==> src/rtl/mdu_if.sv <==
// Handshake and result bundle between the pipeline control and the
// iterative multiply/divide unit.
interface mdu_if #(
    parameter int WIDTH = 32
);
    logic             start;
    logic [1:0]       op;
    logic [WIDTH-1:0] a;
    logic [WIDTH-1:0] b;
    logic             busy;
    logic             done;
    logic [WIDTH-1:0] hi;
    logic [WIDTH-1:0] lo;
    logic             div_by_zero;

    modport master (
        output start, op, a, b,
        input  busy, done, hi, lo, div_by_zero
    );

    modport slave (
        input  start, op, a, b,
        output busy, done, hi, lo, div_by_zero
    );
endinterface

==> src/rtl/mdu_iterative.sv <==
// Iterative MULT/MULTU/DIV/DIVU unit owning the HI/LO registers.
// One bit per cycle on operand magnitudes; sign correction is applied
// once, in the COMMIT cycle, when HI/LO are loaded.
module mdu_iterative #(
    parameter int WIDTH = 32
) (
    input  logic  clk,
    input  logic  rst_n,
    mdu_if.slave  bus
);
    localparam int              CW       = $clog2(WIDTH);
    localparam logic [CW-1:0]   CNT_LAST = CW'(WIDTH - 1);

    typedef enum logic [1:0] {
        S_IDLE   = 2'd0,
        S_RUN    = 2'd1,
        S_COMMIT = 2'd2,
        S_DONE   = 2'd3
    } state_t;

    state_t             state_q, state_d;
    logic               busy_q, busy_d, done_q, done_d, dbz_q, dbz_d;
    logic [WIDTH-1:0]   hi_q, hi_d, lo_q, lo_d, opb_q, opb_d;
    logic [2*WIDTH-1:0] acc_q, acc_d;
    logic [CW-1:0]      cnt_q, cnt_d;
    logic [1:0]         op_q, op_d;
    logic               neg_q, neg_d, a_neg_q, a_neg_d, bzero_q, bzero_d;

    logic               sa_s, sb_s, div_ok_s;
    logic [WIDTH-1:0]   mag_a_s, mag_b_s, quo_fix_s, rem_fix_s;
    logic [WIDTH:0]     mul_sum_s, div_shift_s, div_diff_s;
    logic [2*WIDTH-1:0] prod_fix_s;

    // Operand magnitudes, per-iteration arithmetic and commit-time sign fixes.
    always_comb begin
        sa_s        = bus.a[WIDTH-1] & ~bus.op[0];
        sb_s        = bus.b[WIDTH-1] & ~bus.op[0];
        mag_a_s     = sa_s ? (WIDTH'(0) - bus.a) : bus.a;
        mag_b_s     = sb_s ? (WIDTH'(0) - bus.b) : bus.b;
        // Multiply: upper half accumulates, multiplier bits shift out at the bottom.
        mul_sum_s   = {1'b0, acc_q[2*WIDTH-1:WIDTH]}
                    + (acc_q[0] ? {1'b0, opb_q} : (WIDTH+1)'(0));
        // Divide: partial remainder in the upper half, dividend/quotient below.
        div_shift_s = {acc_q[2*WIDTH-1:WIDTH], acc_q[WIDTH-1]};
        div_diff_s  = div_shift_s - {1'b0, opb_q};
        div_ok_s    = ~div_diff_s[WIDTH];
        prod_fix_s  = neg_q ? ((2*WIDTH)'(0) - acc_q) : acc_q;
        quo_fix_s   = neg_q ? (WIDTH'(0) - acc_q[WIDTH-1:0]) : acc_q[WIDTH-1:0];
        rem_fix_s   = a_neg_q ? (WIDTH'(0) - acc_q[2*WIDTH-1:WIDTH])
                              : acc_q[2*WIDTH-1:WIDTH];
    end

    // Control state register with immediate asynchronous reset.
    always_ff @(posedge clk or negedge rst_n) begin
        if (!rst_n) begin
            state_q <= S_IDLE;
        end else begin
            state_q <= state_d;
        end
    end

    // Next-state logic: starts are only honoured in IDLE or DONE.
    always_comb begin
        state_d = state_q;
        case (state_q)
            S_IDLE:   state_d = bus.start ? S_RUN : S_IDLE;
            S_RUN:    state_d = (cnt_q == CNT_LAST) ? S_COMMIT : S_RUN;
            S_COMMIT: state_d = S_DONE;
            S_DONE:   state_d = bus.start ? S_RUN : S_IDLE;
            default:  state_d = S_IDLE;
        endcase
    end

    // Status outputs derived from the upcoming state so they register cleanly.
    always_comb begin
        busy_d = 1'b0;
        done_d = 1'b0;
        if ((state_d == S_RUN) || (state_d == S_COMMIT)) begin
            busy_d = 1'b1;
        end else begin
            busy_d = 1'b0;
        end
        if (state_d == S_DONE) begin
            done_d = 1'b1;
        end else begin
            done_d = 1'b0;
        end
    end

    // Datapath: operand capture, iteration and HI/LO commit.
    always_comb begin
        op_d    = op_q;
        opb_d   = opb_q;
        acc_d   = acc_q;
        cnt_d   = cnt_q;
        neg_d   = neg_q;
        a_neg_d = a_neg_q;
        bzero_d = bzero_q;
        dbz_d   = dbz_q;
        hi_d    = hi_q;
        lo_d    = lo_q;
        case (state_q)
            S_IDLE, S_DONE: begin
                if (bus.start) begin
                    op_d    = bus.op;
                    neg_d   = sa_s ^ sb_s;
                    a_neg_d = sa_s;
                    bzero_d = (bus.b == WIDTH'(0));
                    opb_d   = bus.op[1] ? mag_b_s : mag_a_s;
                    acc_d   = {WIDTH'(0), (bus.op[1] ? mag_a_s : mag_b_s)};
                    cnt_d   = CW'(0);
                    dbz_d   = 1'b0;
                end else begin
                    dbz_d   = dbz_q;
                end
            end
            S_RUN: begin
                cnt_d = cnt_q + CW'(1);
                if (op_q[1]) begin
                    acc_d = {(div_ok_s ? div_diff_s[WIDTH-1:0] : div_shift_s[WIDTH-1:0]),
                             acc_q[WIDTH-2:0], div_ok_s};
                end else begin
                    acc_d = {mul_sum_s, acc_q[WIDTH-1:1]};
                end
            end
            S_COMMIT: begin
                if (op_q[1]) begin
                    // A zero divisor leaves the dividend as remainder; the
                    // quotient is forced to all ones regardless of sign.
                    hi_d  = rem_fix_s;
                    lo_d  = bzero_q ? {WIDTH{1'b1}} : quo_fix_s;
                    dbz_d = bzero_q;
                end else begin
                    hi_d  = prod_fix_s[2*WIDTH-1:WIDTH];
                    lo_d  = prod_fix_s[WIDTH-1:0];
                    dbz_d = 1'b0;
                end
            end
            default: begin
                cnt_d = CW'(0);
            end
        endcase
    end

    // Datapath and status registers; reset discards any operation in flight.
    always_ff @(posedge clk or negedge rst_n) begin
        if (!rst_n) begin
            busy_q  <= 1'b0;
            done_q  <= 1'b0;
            dbz_q   <= 1'b0;
            hi_q    <= '0;
            lo_q    <= '0;
            opb_q   <= '0;
            acc_q   <= '0;
            cnt_q   <= '0;
            op_q    <= 2'b00;
            neg_q   <= 1'b0;
            a_neg_q <= 1'b0;
            bzero_q <= 1'b0;
        end else begin
            busy_q  <= busy_d;
            done_q  <= done_d;
            dbz_q   <= dbz_d;
            hi_q    <= hi_d;
            lo_q    <= lo_d;
            opb_q   <= opb_d;
            acc_q   <= acc_d;
            cnt_q   <= cnt_d;
            op_q    <= op_d;
            neg_q   <= neg_d;
            a_neg_q <= a_neg_d;
            bzero_q <= bzero_d;
        end
    end

    assign bus.busy        = busy_q;
    assign bus.done        = done_q;
    assign bus.hi          = hi_q;
    assign bus.lo          = lo_q;
    assign bus.div_by_zero = dbz_q;
endmodule

==> src/flat_wrapper.sv <==
// flat-port wrapper written by rule: the top's interface ports become plain ports
module mdu_iterative_flat 
#(
    parameter int WIDTH = 32
)
  (clk, rst_n, bus_start, bus_op, bus_a, bus_b, bus_busy, bus_done, bus_hi, bus_lo, bus_div_by_zero);
  mdu_if #(.WIDTH(WIDTH)) bus_i ();
  input  logic clk;
  input  logic rst_n;
  input wire logic [$bits(bus_i.start)-1:0] bus_start;
  input wire logic [$bits(bus_i.op)-1:0] bus_op;
  input wire logic [$bits(bus_i.a)-1:0] bus_a;
  input wire logic [$bits(bus_i.b)-1:0] bus_b;
  output wire logic [$bits(bus_i.busy)-1:0] bus_busy;
  output wire logic [$bits(bus_i.done)-1:0] bus_done;
  output wire logic [$bits(bus_i.hi)-1:0] bus_hi;
  output wire logic [$bits(bus_i.lo)-1:0] bus_lo;
  output wire logic [$bits(bus_i.div_by_zero)-1:0] bus_div_by_zero;
  assign bus_i.start = bus_start;
  assign bus_i.op = bus_op;
  assign bus_i.a = bus_a;
  assign bus_i.b = bus_b;
  assign bus_busy = bus_i.busy;
  assign bus_done = bus_i.done;
  assign bus_hi = bus_i.hi;
  assign bus_lo = bus_i.lo;
  assign bus_div_by_zero = bus_i.div_by_zero;
  mdu_iterative #(.WIDTH(WIDTH)) u_core (.clk(clk), .rst_n(rst_n), .bus(bus_i));
endmodule
==> config.mk <==
export PLATFORM = ihp-sg13g2
export DESIGN_NAME = mdu_iterative_flat
export DESIGN_NICKNAME = d
export VERILOG_FILES = /design/src/rtl/mdu_if.sv /design/src/rtl/mdu_iterative.sv /design/src/flat_wrapper.sv
export SDC_FILE = /design/constraint.sdc
export NUM_CORES = 1
export LEC_CHECK = 0
export ABC_AREA = 1
export BUFFER_PORTS_ARGS = -buffer_cell sg13g2_buf_1
export CELL_PAD_IN_SITES_DETAIL_PLACEMENT = 1
export CELL_PAD_IN_SITES_GLOBAL_PLACEMENT = 1
export CORE_MARGIN = 20
export CORE_UTILIZATION = 40
export DETAILED_ROUTE_END_ITERATION = 12
export PLACE_DENSITY_LB_ADDON = 0.1
export SYNTH_ARGS = -nofsm -noshare
export SYNTH_HDL_FRONTEND = slang
export SYNTH_SLANG_ARGS = --single-unit
==> constraint.sdc <==
create_clock -name clk -period 10.2 [get_ports clk]
set_input_delay 2.04 -clock clk [delete_from_list [all_inputs] [get_ports clk]]
set_output_delay 2.04 -clock clk [all_outputs]
set_load 0.05 [all_outputs]
==> flow_metrics.py, run 1 <==
metrics = {
    "run_status": {
        "run_status": "complete, but fails checks",
        "violations": "fanout limit",
    },
    "detailed_routing": {
        "drt-wirelength-per-cell_microns": 30.2,
        "detailedRoute.firstIterationViolations": 660,
        "route.detailed.vias_per_inst": 6.14,
        "finalWirelength_microns": 68400,
        "metal4RoutedLength_microns": 1330,
        "detail_route.drc_violations": 0,
        "detail_route.first_pass.iterations": 4,
        "postRouteAntennaNets": 0,
        "wirelength_metal2_microns": 36100,
        "via_count_of_the_routed_design": 13900,
        "wl_metal3_microns": 31000,
    },
    "floorplan": {
        "nWellTaps": 0,
        "placement_rows": 68,
        "die_footprint_sq_um": 89900,
        "io_pins": 136,
        "die_h_microns": 300,
        "initial_utilization_pct": 40.5,
        "core_region_area_sq_um": 66700,
        "die_width_microns": 300,
    },
    "worst_setup_path": {
        "crit_path_start_kind": "primary input",
        "timing.reg2reg.setup_slack_ns": 6.00,
        "cp.required_ns": 10.46,
        "cpLargestDelayFamily": "simple AND/OR/NAND/NOR gates",
        "regToRegStartpoint": "u_core.acc_q[0]",
        "reg2reg_to": "u_core.acc_q[62]",
        "worstPathMaxFanout": 5,
        "endpoint_kind": "register",
        "crit_path_max_incr_delay_ns": 0.17,
        "worstPathArrival_ns": 5.33,
        "critical_path_buf_inv_count": 11,
        "timing.critical_path.slowest_stage_cell": "or3_1",
        "setup.worst_path.class": "in -> reg",
        "timing.reg2reg.worst_path_depth": 38,
        "critical_path.most_common_cell": "nor2_2",
    },
    "timing": {
        "fin_tns_setup_ns": 0,
        "highest_achievable_clock_rate_ghz": 0.197,
        "worst_clock_skew_on_the_final_layout_ns": 0.00844,
        "grt_setup_unrepaired": "no",
        "slew_of_the_pin_with_the_lowest_slew_margin_ns": 0.418,
        "timing_max_transition_violations_final": 0,
        "number_of_max_fanout_violations_in_the_final_report": 1,
        "layout_worst_path_cycle_share_pct": 49.7,
        "timing.max_slew.rel_slack_pct": 83.3,
        "post-route-min-period_ns": 5.07,
        "timing_hold_violations_final": 0,
        "finalSetupViolCount": 0,
        "final.hold.worst_slack_ns": 0.288,
        "setup_ws_ns": 5.13,
    },
    "final_layout": {
        "multi_input_area_sq_um": 14100,
        "final_design_area_no_fill_sq_um": 27800,
        "num-fill-cells": 5053,
        "drive_gt1_share_pct": 8.17,
        "finish.net_count": 2322,
        "seqCellArea_sq_um": 8520,
        "synthToLayoutAreaGrowth_pct": 2.84,
        "antenna_cells": 0,
    },
    "placed_design": {
        "dpl_worst_slack_ns": 4.75,
        "io_buffers": 135,
        "placedInstanceArea_sq_um": 26200,
        "gp_congestion": 0.510,
        "place.detailed.hpwl_microns": 55900,
    },
    "cts": {
        "clk_transition_reported_paths_ns": 0.03,
        "cts_max_level": 5,
        "root_buffer": "buf_8",
        "postCtsSetupRepairBufs": 0,
        "ctsHoldBuffers": 0,
        "tritoncts.num_buffers": 49,
        "cts_sinks": 174,
        "cts_tree": "built",
        "clock_latency_ns": 0.39,
        "clk_path_buf_depth": 3,
        "post_cts_resized": 0,
    },
    "power_and_ir_drop": {
        "relative_contribution_of_sequential_cells_to_total_power_pct": 34.4,
        "max-vdd-ir-drop_uv": 3390,
        "power.density_cell_area_nw_per_um2": 158,
        "total_switching_power_w": 0.00182,
        "share_comb_of_total_power_pct": 49.1,
        "netSwitchingFraction_pct": 41.7,
        "power.internal_w": 0.00255,
        "pwr-share-clk_pct": 16.5,
        "p_leak_nw": 2330,
    },
    "job": {
        "drv.max_cap_violation_count": 0,
    },
    "synth": {
        "synthDominantCellAreaShare_pct": 31.6,
        "synth.net_count": 2138,
        "synth.top_cells.by_area": "dfrbpq_1, nand2_1, o21ai_1, xnor2_1, a21oi_1",
        "synthDominantAreaCellType": "dfrbpq_1",
        "synthesis.instances": 2069,
        "yosys_warnings": 1,
        "netlist-cell-type-count": 39,
        "ys_ff_latch": 174,
        "netlist_area_sq_um": 27000,
        "dominantRegCellSynth": "dfrbpq_1",
        "ys_seq_area_share_pct": 31.6,
        "synthesis.area_per_instance_sq_um": 13.1,
    },
    "worst_hold_path": {
        "hold_path.startpoint": "u_core.bus.hi[16]",
        "holdCritPathClass": "reg -> reg",
        "min_path_cells": 2,
        "whs_endpoint": "u_core.bus.hi[16]",
    },
    "grt": {
        "number_of_antenna_violations_at_the_first_check_in_global_routing": 0,
        "grt_max_degree": 17,
        "grt_pass1_vias": 14600,
        "global_route_wire_length_before_repair_microns": 104000,
        "grt.total_usage_pct": 9.99,
        "grt_overflow": 0,
    },
}
[power groups by stage]
stage                     registers [W]  clock network (W)  logic [W]
final                           0.00151           0.000720    0.00215
after detailed placement        0.00152                  0    0.00214
after floorplan                 0.00147                  0    0.00195
after global routing            0.00154           0.000764    0.00243
after global placement          0.00152                  0    0.00210
after CTS                       0.00151           0.000729    0.00216
[metal layers]
layer | track usage (%) | vias up | share of wire (%)
Metal5 | 0 | - | 0
Metal4 | 0 | 0 | 1.9
Metal3 | 16.5 | 198 | 45
Metal2 | 24.3 | 6480 | 53
Metal1 | - | 7228 | -
[cell type report]
type	instances	share of cell area (%)
clock buffer	49	5.41
clock inverter	14	0.274
inverter	234	5.28
multi-input combinational	1499	50.6
sequential	174	30.7
timing repair buffer	295	7.71
[synthesized netlist by cell type, types with 12 or more instances]
master / number
xor2_1: 32
nand2_2: 31
nor3_1: 38
nor2_2: 25
buf_1: 58
nand3_1: 112
inv_2: 42
buf_8: 65
buf_16: 16
buf_4: 12
a21o_1: 26
a22oi_1: 91
nor2_1: 183
nor2b_1: 39
nand2_1: 327
nand2b_1: 39
dfrbpq_1: 174
inv_1: 179
a21oi_1: 183
xnor2_1: 117
o21ai_1: 201
[cell usage in the layout (no fill, tap or decap), types with 2 or more instances in the layout]
master    synthesis  final
o21ai_1         201    201
inv_8             3      3
nand2b_2          7      7
buf_1            58    295
or2_1             2      2
xor2_1           32     32
nand3b_1          6      6
mux2_1            2      2
nor2_1          183    183
buf_16           16     16
nand2_2          31     31
nand2b_1         39     39
nor2_2           25     25
nand4_1           8      8
nand3_1         112    112
nor3_1           38     38
dfrbpq_1        174    174
nor3_2            7      7
a22oi_1          91     91
nand2_1         327    327
inv_1           179    193
or3_1             3      3
and3_1            2      2
xnor2_1         117    117
a21oi_1         183    183
a21oi_2           6      6
inv_4             9      9
nor2b_1          39     39
nor4_1            6      6
or2_2             3      3
a21o_1           26     26
inv_2            42     42
buf_8            65     33
[stage by stage]
stage,power [W],cells,util (%)
floorplan,0.00342,2069,-
global placement,0.00361,2202,39.3
detailed placement,0.00366,2202,39.3
CTS,0.00440,2265,41.6
global route,0.00473,2265,41.6
finish,0.00438,2265,41.6
[worst max path at each step]
stage             start               end  cells after the start
3_3_place_gp   bus_b[0]  u_core.acc_q[30]                     42
6_report       bus_b[0]  u_core.acc_q[30]                     42
5_1_grt        bus_b[0]  u_core.acc_q[30]                     42
2_1_floorplan  bus_b[0]  u_core.acc_q[30]                     42
4_1_cts        bus_b[0]  u_core.acc_q[30]                     42
3_5_place_dp   bus_b[0]  u_core.acc_q[30]                     42
[worst reg2reg max path, delay by kind of cell (launching register included)]
| kind | cells | stage delay [ns] |
|---|---|---|
| DFF | 1 | 0.25 |
| buffers and inverters | 2 | 0.56 |
| and+or+nand+nor | 34 | 3.06 |
| AOI/OAI and AO/OA | 2 | 0.22 |
[flip-flops by register name, indices dropped and copies added (netlist names)]
signal and cells:
u_core.bus.done 1, u_core.a_neg_q 1, u_core.bus.div_by_zero 1, u_core.acc_q 64, u_core.opb_q 32, u_core.neg_q 1
u_core.bus.hi 32, u_core.cnt_q 5, u_core.bus.busy 1, u_core.bzero_q 1, u_core.bus.lo 32, u_core.op_q 1
u_core.state_q 2
[kinds of logic after synthesis]
kind of cell / count (synthesis) / synth area share (%)
multiplexers: 3 / 0.208
buffers and inverters: 396 / 16.4
XOR/XNOR: 149 / 8.01
flip-flops: 174 / 31.6
AND/OR/NAND/NOR: 839 / 25.7
AO/OA/AOI/OAI: 508 / 18.1
(Power assumes the default switching activity.)
==> run 2: changes to the inputs <==
ABC_AREA = 0   (was 1)
clock period = 4.5 ns   (was 10.2 ns; I/O delays follow)
==> run 2 against run 1 <==
Net effect: the flow still finishes with violations (fanout limit); flip-flop and latch count unchanged; non-clock buffer count rose by 63; final cell count increased by 6.4%; register-to-register slack got worse by 4.7 ns; clock skew grew 0.0059 ns.
==> flow_metrics.py, run 2 <==
metrics = {
    "final_layout": {
        "num-fill-cells": 5331,
        "register_with_the_most_flip_flops": "u_core.acc_q",
        "most-common-layout-cells": "buf_1, nand2_1, o21ai_1",
        "synthToLayoutAreaGrowth_pct": 4.61,
        "antenna_cells": 0,
        "drive_gt1_share_pct": 3.48,
        "finish.net_count": 2468,
        "flip_flop_count_of_the_largest_register_all_copies_and_words_added": 64,
        "final_common_cell": "buf_1",
    },
    "timing": {
        "highest_achievable_clock_rate_ghz": 0.314,
        "post-route-min-period_ns": 3.18,
        "timing.max_slew.rel_slack_pct": 76.3,
        "timing_hold_violations_final": 0,
        "final.hold.worst_slack_ns": 0.276,
        "finalSetupViolCount": 0,
        "number_of_max_fanout_violations_in_the_final_report": 1,
        "layout_worst_path_cycle_share_pct": 70.7,
        "grt_setup_unrepaired": "no",
        "slew_of_the_pin_with_the_lowest_slew_margin_ns": 0.595,
        "fin_tns_setup_ns": 0,
        "worst_clock_skew_on_the_final_layout_ns": 0.0143,
        "timing_max_transition_violations_final": 0,
    },
    "grt": {
        "number_of_antenna_violations_at_the_first_check_in_global_routing": 0,
        "grt_overflow": 0,
        "grt.total_usage_pct": 10.8,
        "grt_pass1_vias": 16600,
        "global_route_wire_length_before_repair_microns": 122000,
        "grt_max_degree": 17,
    },
    "synth": {
        "dominantRegCellSynth": "dfrbpq_1",
        "ys_seq_area_share_pct": 29.2,
        "netlist_top_cells_count": "nand2_1, o21ai_1, a21oi_1",
        "netlist-cell-type-count": 40,
        "synthDominantCellAreaShare_pct": 29.2,
        "synthesis.instances": 2266,
        "synthesis.area_per_instance_sq_um": 12.9,
        "yosys_warnings": 1,
        "netlist_area_sq_um": 29200,
        "synthDominantAreaCellType": "dfrbpq_1",
        "synth.net_count": 2335,
        "synth.top_cells.by_area": "dfrbpq_1, o21ai_1, xnor2_1, nand2_1, a21oi_1",
        "ys_ff_latch": 174,
        "synth_most_common_cell": "nand2_1",
    },
    "cts": {
        "tritoncts.num_buffers": 49,
        "root_buffer": "buf_8",
        "clk_transition_reported_paths_ns": 0.04,
        "cts_tree": "built",
        "ctsHoldBuffers": 0,
        "clock_latency_ns": 0.39,
        "postCtsSetupRepairBufs": 0,
        "cts_max_level": 5,
        "cts_sinks": 174,
        "post_cts_resized": 0,
        "clk_path_buf_depth": 3,
    },
    "detailed_routing": {
        "route.detailed.vias_per_inst": 6.61,
        "detail_route.first_pass.iterations": 5,
        "postRouteAntennaNets": 0,
        "wirelength_metal2_microns": 41200,
        "wl_metal3_microns": 37400,
        "metal4RoutedLength_microns": 1540,
        "via_count_of_the_routed_design": 15900,
        "detail_route.drc_violations": 0,
        "drt-wirelength-per-cell_microns": 33.3,
        "finalWirelength_microns": 80200,
        "detailedRoute.firstIterationViolations": 769,
    },
    "floorplan": {
        "placement_rows": 70,
        "nWellTaps": 0,
        "die_width_microns": 310,
        "initial_utilization_pct": 40.9,
        "core_region_area_sq_um": 71400,
        "die_footprint_sq_um": 96200,
        "io_pins": 136,
        "die_h_microns": 310,
    },
    "run_status": {
        "violations": "fanout limit",
        "run_status": "complete, but fails checks",
    },
    "placed_design": {
        "place.detailed.hpwl_microns": 65700,
        "io_buffers": 135,
        "gp_congestion": 0.535,
    },
    "job": {
        "drv.max_cap_violation_count": 0,
    },
    "power_and_ir_drop": {
        "max-vdd-ir-drop_uv": 12900,
        "p_leak_nw": 2450,
        "power.density_cell_area_nw_per_um2": 348,
    },
    "worst_setup_path": {
        "cp.required_ns": 4.75,
        "timing.reg2reg.setup_slack_ns": 1.32,
        "worstPathMaxFanout": 8,
        "crit_path_start_kind": "register",
        "worstPathArrival_ns": 3.43,
        "endpoint_kind": "register",
        "setup.worst_path.class": "reg -> reg",
    },
    "worst_hold_path": {
        "holdCritPathClass": "reg -> reg",
    },
}
run 2: report_power, final:
part	switching (W)	total [W]	internal, W
Sequential	0.000472	0.00343	0.00295
Clock	0.000563	0.00163	0.00107
Combinational	0.00356	0.00557	0.00201
Total	0.00460	0.0106	0.00603
run 2: path summary, 6_finish.rpt:
kind                                         from                 to  depth (start not counted)
worst max-delay path              u_core.acc_q[0]   u_core.acc_q[61]                         15
worst min-delay path            u_core.bus.hi[14]  u_core.bus.hi[14]                          2
worst max register to register    u_core.acc_q[0]   u_core.acc_q[61]                         15
worst min register to register  u_core.bus.hi[14]  u_core.bus.hi[14]                          2
max in group asynchronous                   rst_n    u_core.opb_q[2]                          5
min in group asynchronous                   rst_n   u_core.acc_q[21]                          1
run 2: layout make-up:
class	count	area, sq um	share of cell area, %
inverter	120	662	2.17
clock buffer	49	1500	4.93
sequential	174	8520	27.9
clock inverter	14	76.2	0.250
multi-input combinational	1696	17200	56.2
timing repair buffer	358	2600	8.52
run 2: metal layers:
layer | global-route usage [%] | share of wire, % | up-vias
Metal2 | 25.8 | 51 | 7629
Metal1 | - | - | 8026
Metal5 | 0 | 0.070 | -
Metal4 | 0.0132 | 1.9 | 7
Metal3 | 18.1 | 47 | 270
run 2: critical path, stage by stage (launching register included):
cell	delay (ns)
dfrbpq_1	0.30
buf_1	0.21
buf_1	0.21
buf_1	0.22
a21o_1	0.12
nand4_1	0.18
nor2_1	0.13
nand3b_1	0.11
a221oi_1	0.26
or4_1	0.27
a21oi_1	0.13
a21o_1	0.17
a21oi_1	0.17
or4_1	0.15
nand4_1	0.19
a221oi_1	0.20
run 2: stage by stage:
step	total power (W)	util, %	instances	setup slack (ns)	instance area (sq um)
final	0.0106	42.8	2411	1.32	30500
after global routing	0.0114	42.8	2411	1.04	30500
after CTS	0.0106	42.8	2411	1.36	30500
after detailed placement	0.00896	40.6	2348	1.22	28900
after global placement	0.00886	40.6	2348	1.30	28900
after floorplan	0.00775	-	2266	1.75	29200
run 2: cells by family after synthesis:
logic type                synth area share (%)
buffers and inverters                     12.0
and+or+nand+nor                           24.3
DFF                                       29.2
AOI/OAI and AO/OA                         20.7
muxes                                     3.05
xor gates and xnor gates                  10.7
==> run 3: changes to the inputs <==
ABC_AREA = 1   (was 0)
clock period = 3.3 ns   (was 4.5 ns; I/O delays follow)
==> run 3 against run 2 <==
Net effect: the flow finishes with violations (fanout limit, setup timing); final cell count rose by 15%; non-clock buffer count rose by 445; clock power rose by 37%; first-iteration DRC count rose by 34%; design area rose by 6.8%; combinational power rose by 60%; largest power group unchanged.
==> flow_metrics.py, run 3 (synthesis gave the netlist of run 1 again) <==
metrics = {
    "timing": {
        "worst_clock_skew_on_the_final_layout_ns": 0.0129,
        "finalSetupViolCount": 80,
        "layout_worst_path_cycle_share_pct": 122,
        "grt_setup_unrepaired": "yes",
        "setup_ws_ns": -0.731,
        "timing_hold_violations_final": 0,
        "post-route-min-period_ns": 4.03,
        "timing.max_slew.rel_slack_pct": 79.3,
        "number_of_max_fanout_violations_in_the_final_report": 1,
        "highest_achievable_clock_rate_ghz": 0.248,
        "slew_of_the_pin_with_the_lowest_slew_margin_ns": 0.519,
        "timing_max_transition_violations_final": 0,
    },
    "floorplan": {
        "initial_utilization_pct": 40.5,
        "die_h_microns": 300,
        "die_width_microns": 300,
        "placement_rows": 68,
        "die_footprint_sq_um": 89900,
        "nWellTaps": 0,
        "io_pins": 136,
        "core_region_area_sq_um": 66700,
    },
    "power_and_ir_drop": {
        "power.internal_w": 0.00920,
        "power.density_cell_area_nw_per_um2": 484,
        "total_switching_power_w": 0.00658,
        "max-vdd-ir-drop_uv": 31700,
        "relative_contribution_of_sequential_cells_to_total_power_pct": 29.3,
        "pwr-share-clk_pct": 14.2,
        "netSwitchingFraction_pct": 41.7,
        "share_comb_of_total_power_pct": 56.6,
        "p_leak_nw": 2010,
    },
    "worst_setup_path": {
        "crit_path_max_incr_delay_ns": 0.18,
        "setup.worst_path.class": "reg -> reg",
        "critical_path.most_common_cell": "buf_1",
        "cp.required_ns": 3.55,
        "timing.reg2reg.setup_slack_ns": -0.73,
        "worstPathMaxFanout": 6,
        "timing.critical_path.slowest_stage_cell": "dfrbpq_2",
        "endpoint_kind": "register",
        "worstPathArrival_ns": 4.28,
        "crit_path_start_kind": "register",
    },
    "final_layout": {
        "antenna_cells": 0,
        "most-common-layout-cells": "buf_1, nand2_1, o21ai_1",
        "flip_flop_count_of_the_largest_register_all_copies_and_words_added": 64,
        "final_design_area_no_fill_sq_um": 32600,
        "synthToLayoutAreaGrowth_pct": 20.7,
        "final_common_cell": "buf_1",
        "register_with_the_most_flip_flops": "u_core.acc_q",
        "drive_gt1_share_pct": 14.1,
        "finish.net_count": 2830,
        "final_core_util_pct": 48.9,
    },
    "detailed_routing": {
        "detail_route.first_pass.iterations": 5,
        "route.detailed.vias_per_inst": 5.95,
        "drt-wirelength-per-cell_microns": 29.2,
        "postRouteAntennaNets": 0,
        "via_count_of_the_routed_design": 16500,
        "finalWirelength_microns": 81000,
        "detailedRoute.firstIterationViolations": 1031,
        "detail_route.drc_violations": 0,
    },
    "worst_hold_path": {
        "holdCritPathClass": "reg -> reg",
    },
    "grt": {
        "number_of_antenna_violations_at_the_first_check_in_global_routing": 0,
        "grt_max_degree": 17,
        "global_route_wire_length_before_repair_microns": 121000,
        "grt_overflow": 0,
        "grt.total_usage_pct": 11.7,
        "grt_pass1_vias": 16700,
    },
    "cts": {
        "root_buffer": "buf_8",
        "tritoncts.num_buffers": 49,
        "cts_max_level": 5,
        "clk_transition_reported_paths_ns": 0.03,
        "clk_path_buf_depth": 3,
        "clock_latency_ns": 0.39,
        "cts_tree": "built",
        "cts_sinks": 174,
    },
    "run_status": {
        "run_status": "complete, but fails checks",
        "violations": "fanout limit, setup timing",
    },
    "placed_design": {
        "io_buffers": 135,
        "gp_congestion": 0.507,
        "placedInstanceArea_sq_um": 27900,
        "place.detailed.hpwl_microns": 58700,
    },
    "job": {
        "drv.max_cap_violation_count": 0,
    },
}
## run 3: routing by layer
layer / wire length (microns) / global-route usage, % / part of all wire [%]
Metal2: 43400 / 29.9 / 54
Metal4: 4170 / 1.02 / 5.1
Metal5: 11 / 0 / 0.014
Metal3: 33400 / 17.4 / 41
## run 3: stage by stage
| step | power [W] | worst slack, ns | hold slack, ns | TNS (ns) | std cells |
|---|---|---|---|---|---|
| floorplan | 0.0106 | -0.163 | 0.265 | -0.322 | 2069 |
| global placement | 0.0116 | -0.445 | 0.274 | -9.24 | 2414 |
| detailed placement | 0.0118 | -0.524 | 0.281 | -15.07 | 2414 |
| CTS | 0.0147 | -0.245 | 0.291 | -7.01 | 2744 |
| global route | 0.0169 | -1.09 | 0.310 | -50.15 | 2773 |
| finish | 0.0158 | -0.731 | 0.289 | -25.91 | 2773 |
## run 3: worst max-delay path: cells and delay by family (launching register included)
family	cells	cell delay, ns
AOI/OAI and AO/OA	4	0.35
xor gates and xnor gates	1	0.09
buffers and inverters	41	2.76
DFF	1	0.18
and+or+nand+nor	5	0.46
## run 3: repair_timing
item / CTS / global route
cloned: 0 / 0
setup endpoints to repair: 65 / 86
pin swaps: 20 / 74
hold endpoints to repair: 0 / 0
hold buffers: 0 / 0
setup buffers: 268 / 148
resized for setup: 53 / 160
## run 3: power groups by stage
stage | Combinational [W] | Sequential (W) | Clock [W]
6_report | 0.00893 | 0.00462 | 0.00224
5_1_grt | 0.00984 | 0.00471 | 0.00235
4_1_cts | 0.00785 | 0.00461 | 0.00225
3_5_place_dp | 0.00720 | 0.00464 | 0
3_3_place_gp | 0.00702 | 0.00462 | 0
2_1_floorplan | 0.00602 | 0.00454 | 0
## run 3: cell type report
| type | count | area, sq um |
|---|---|---|
| inverter | 234 | 1500 |
| multi-input combinational | 1499 | 14600 |
| clock inverter | 14 | 76.2 |
| timing repair buffer | 803 | 6450 |
| clock buffer | 49 | 1500 |
| fill | 5058 | 34100 |
| sequential | 174 | 8530 |
## run 3: worst paths after layout
kind | depth (start not counted) | startpoint | endpoint
setup / recovery | 51 | u_core.acc_q[0] | u_core.acc_q[37]
hold / removal | 2 | u_core.bus.hi[18] | u_core.bus.hi[18]
setup reg to reg | 51 | u_core.acc_q[0] | u_core.acc_q[37]
hold reg to reg | 2 | u_core.bus.hi[18] | u_core.bus.hi[18]
max in group asynchronous | 4 | rst_n | u_core.acc_q[51]
min in group asynchronous | 1 | rst_n | u_core.bus.busy
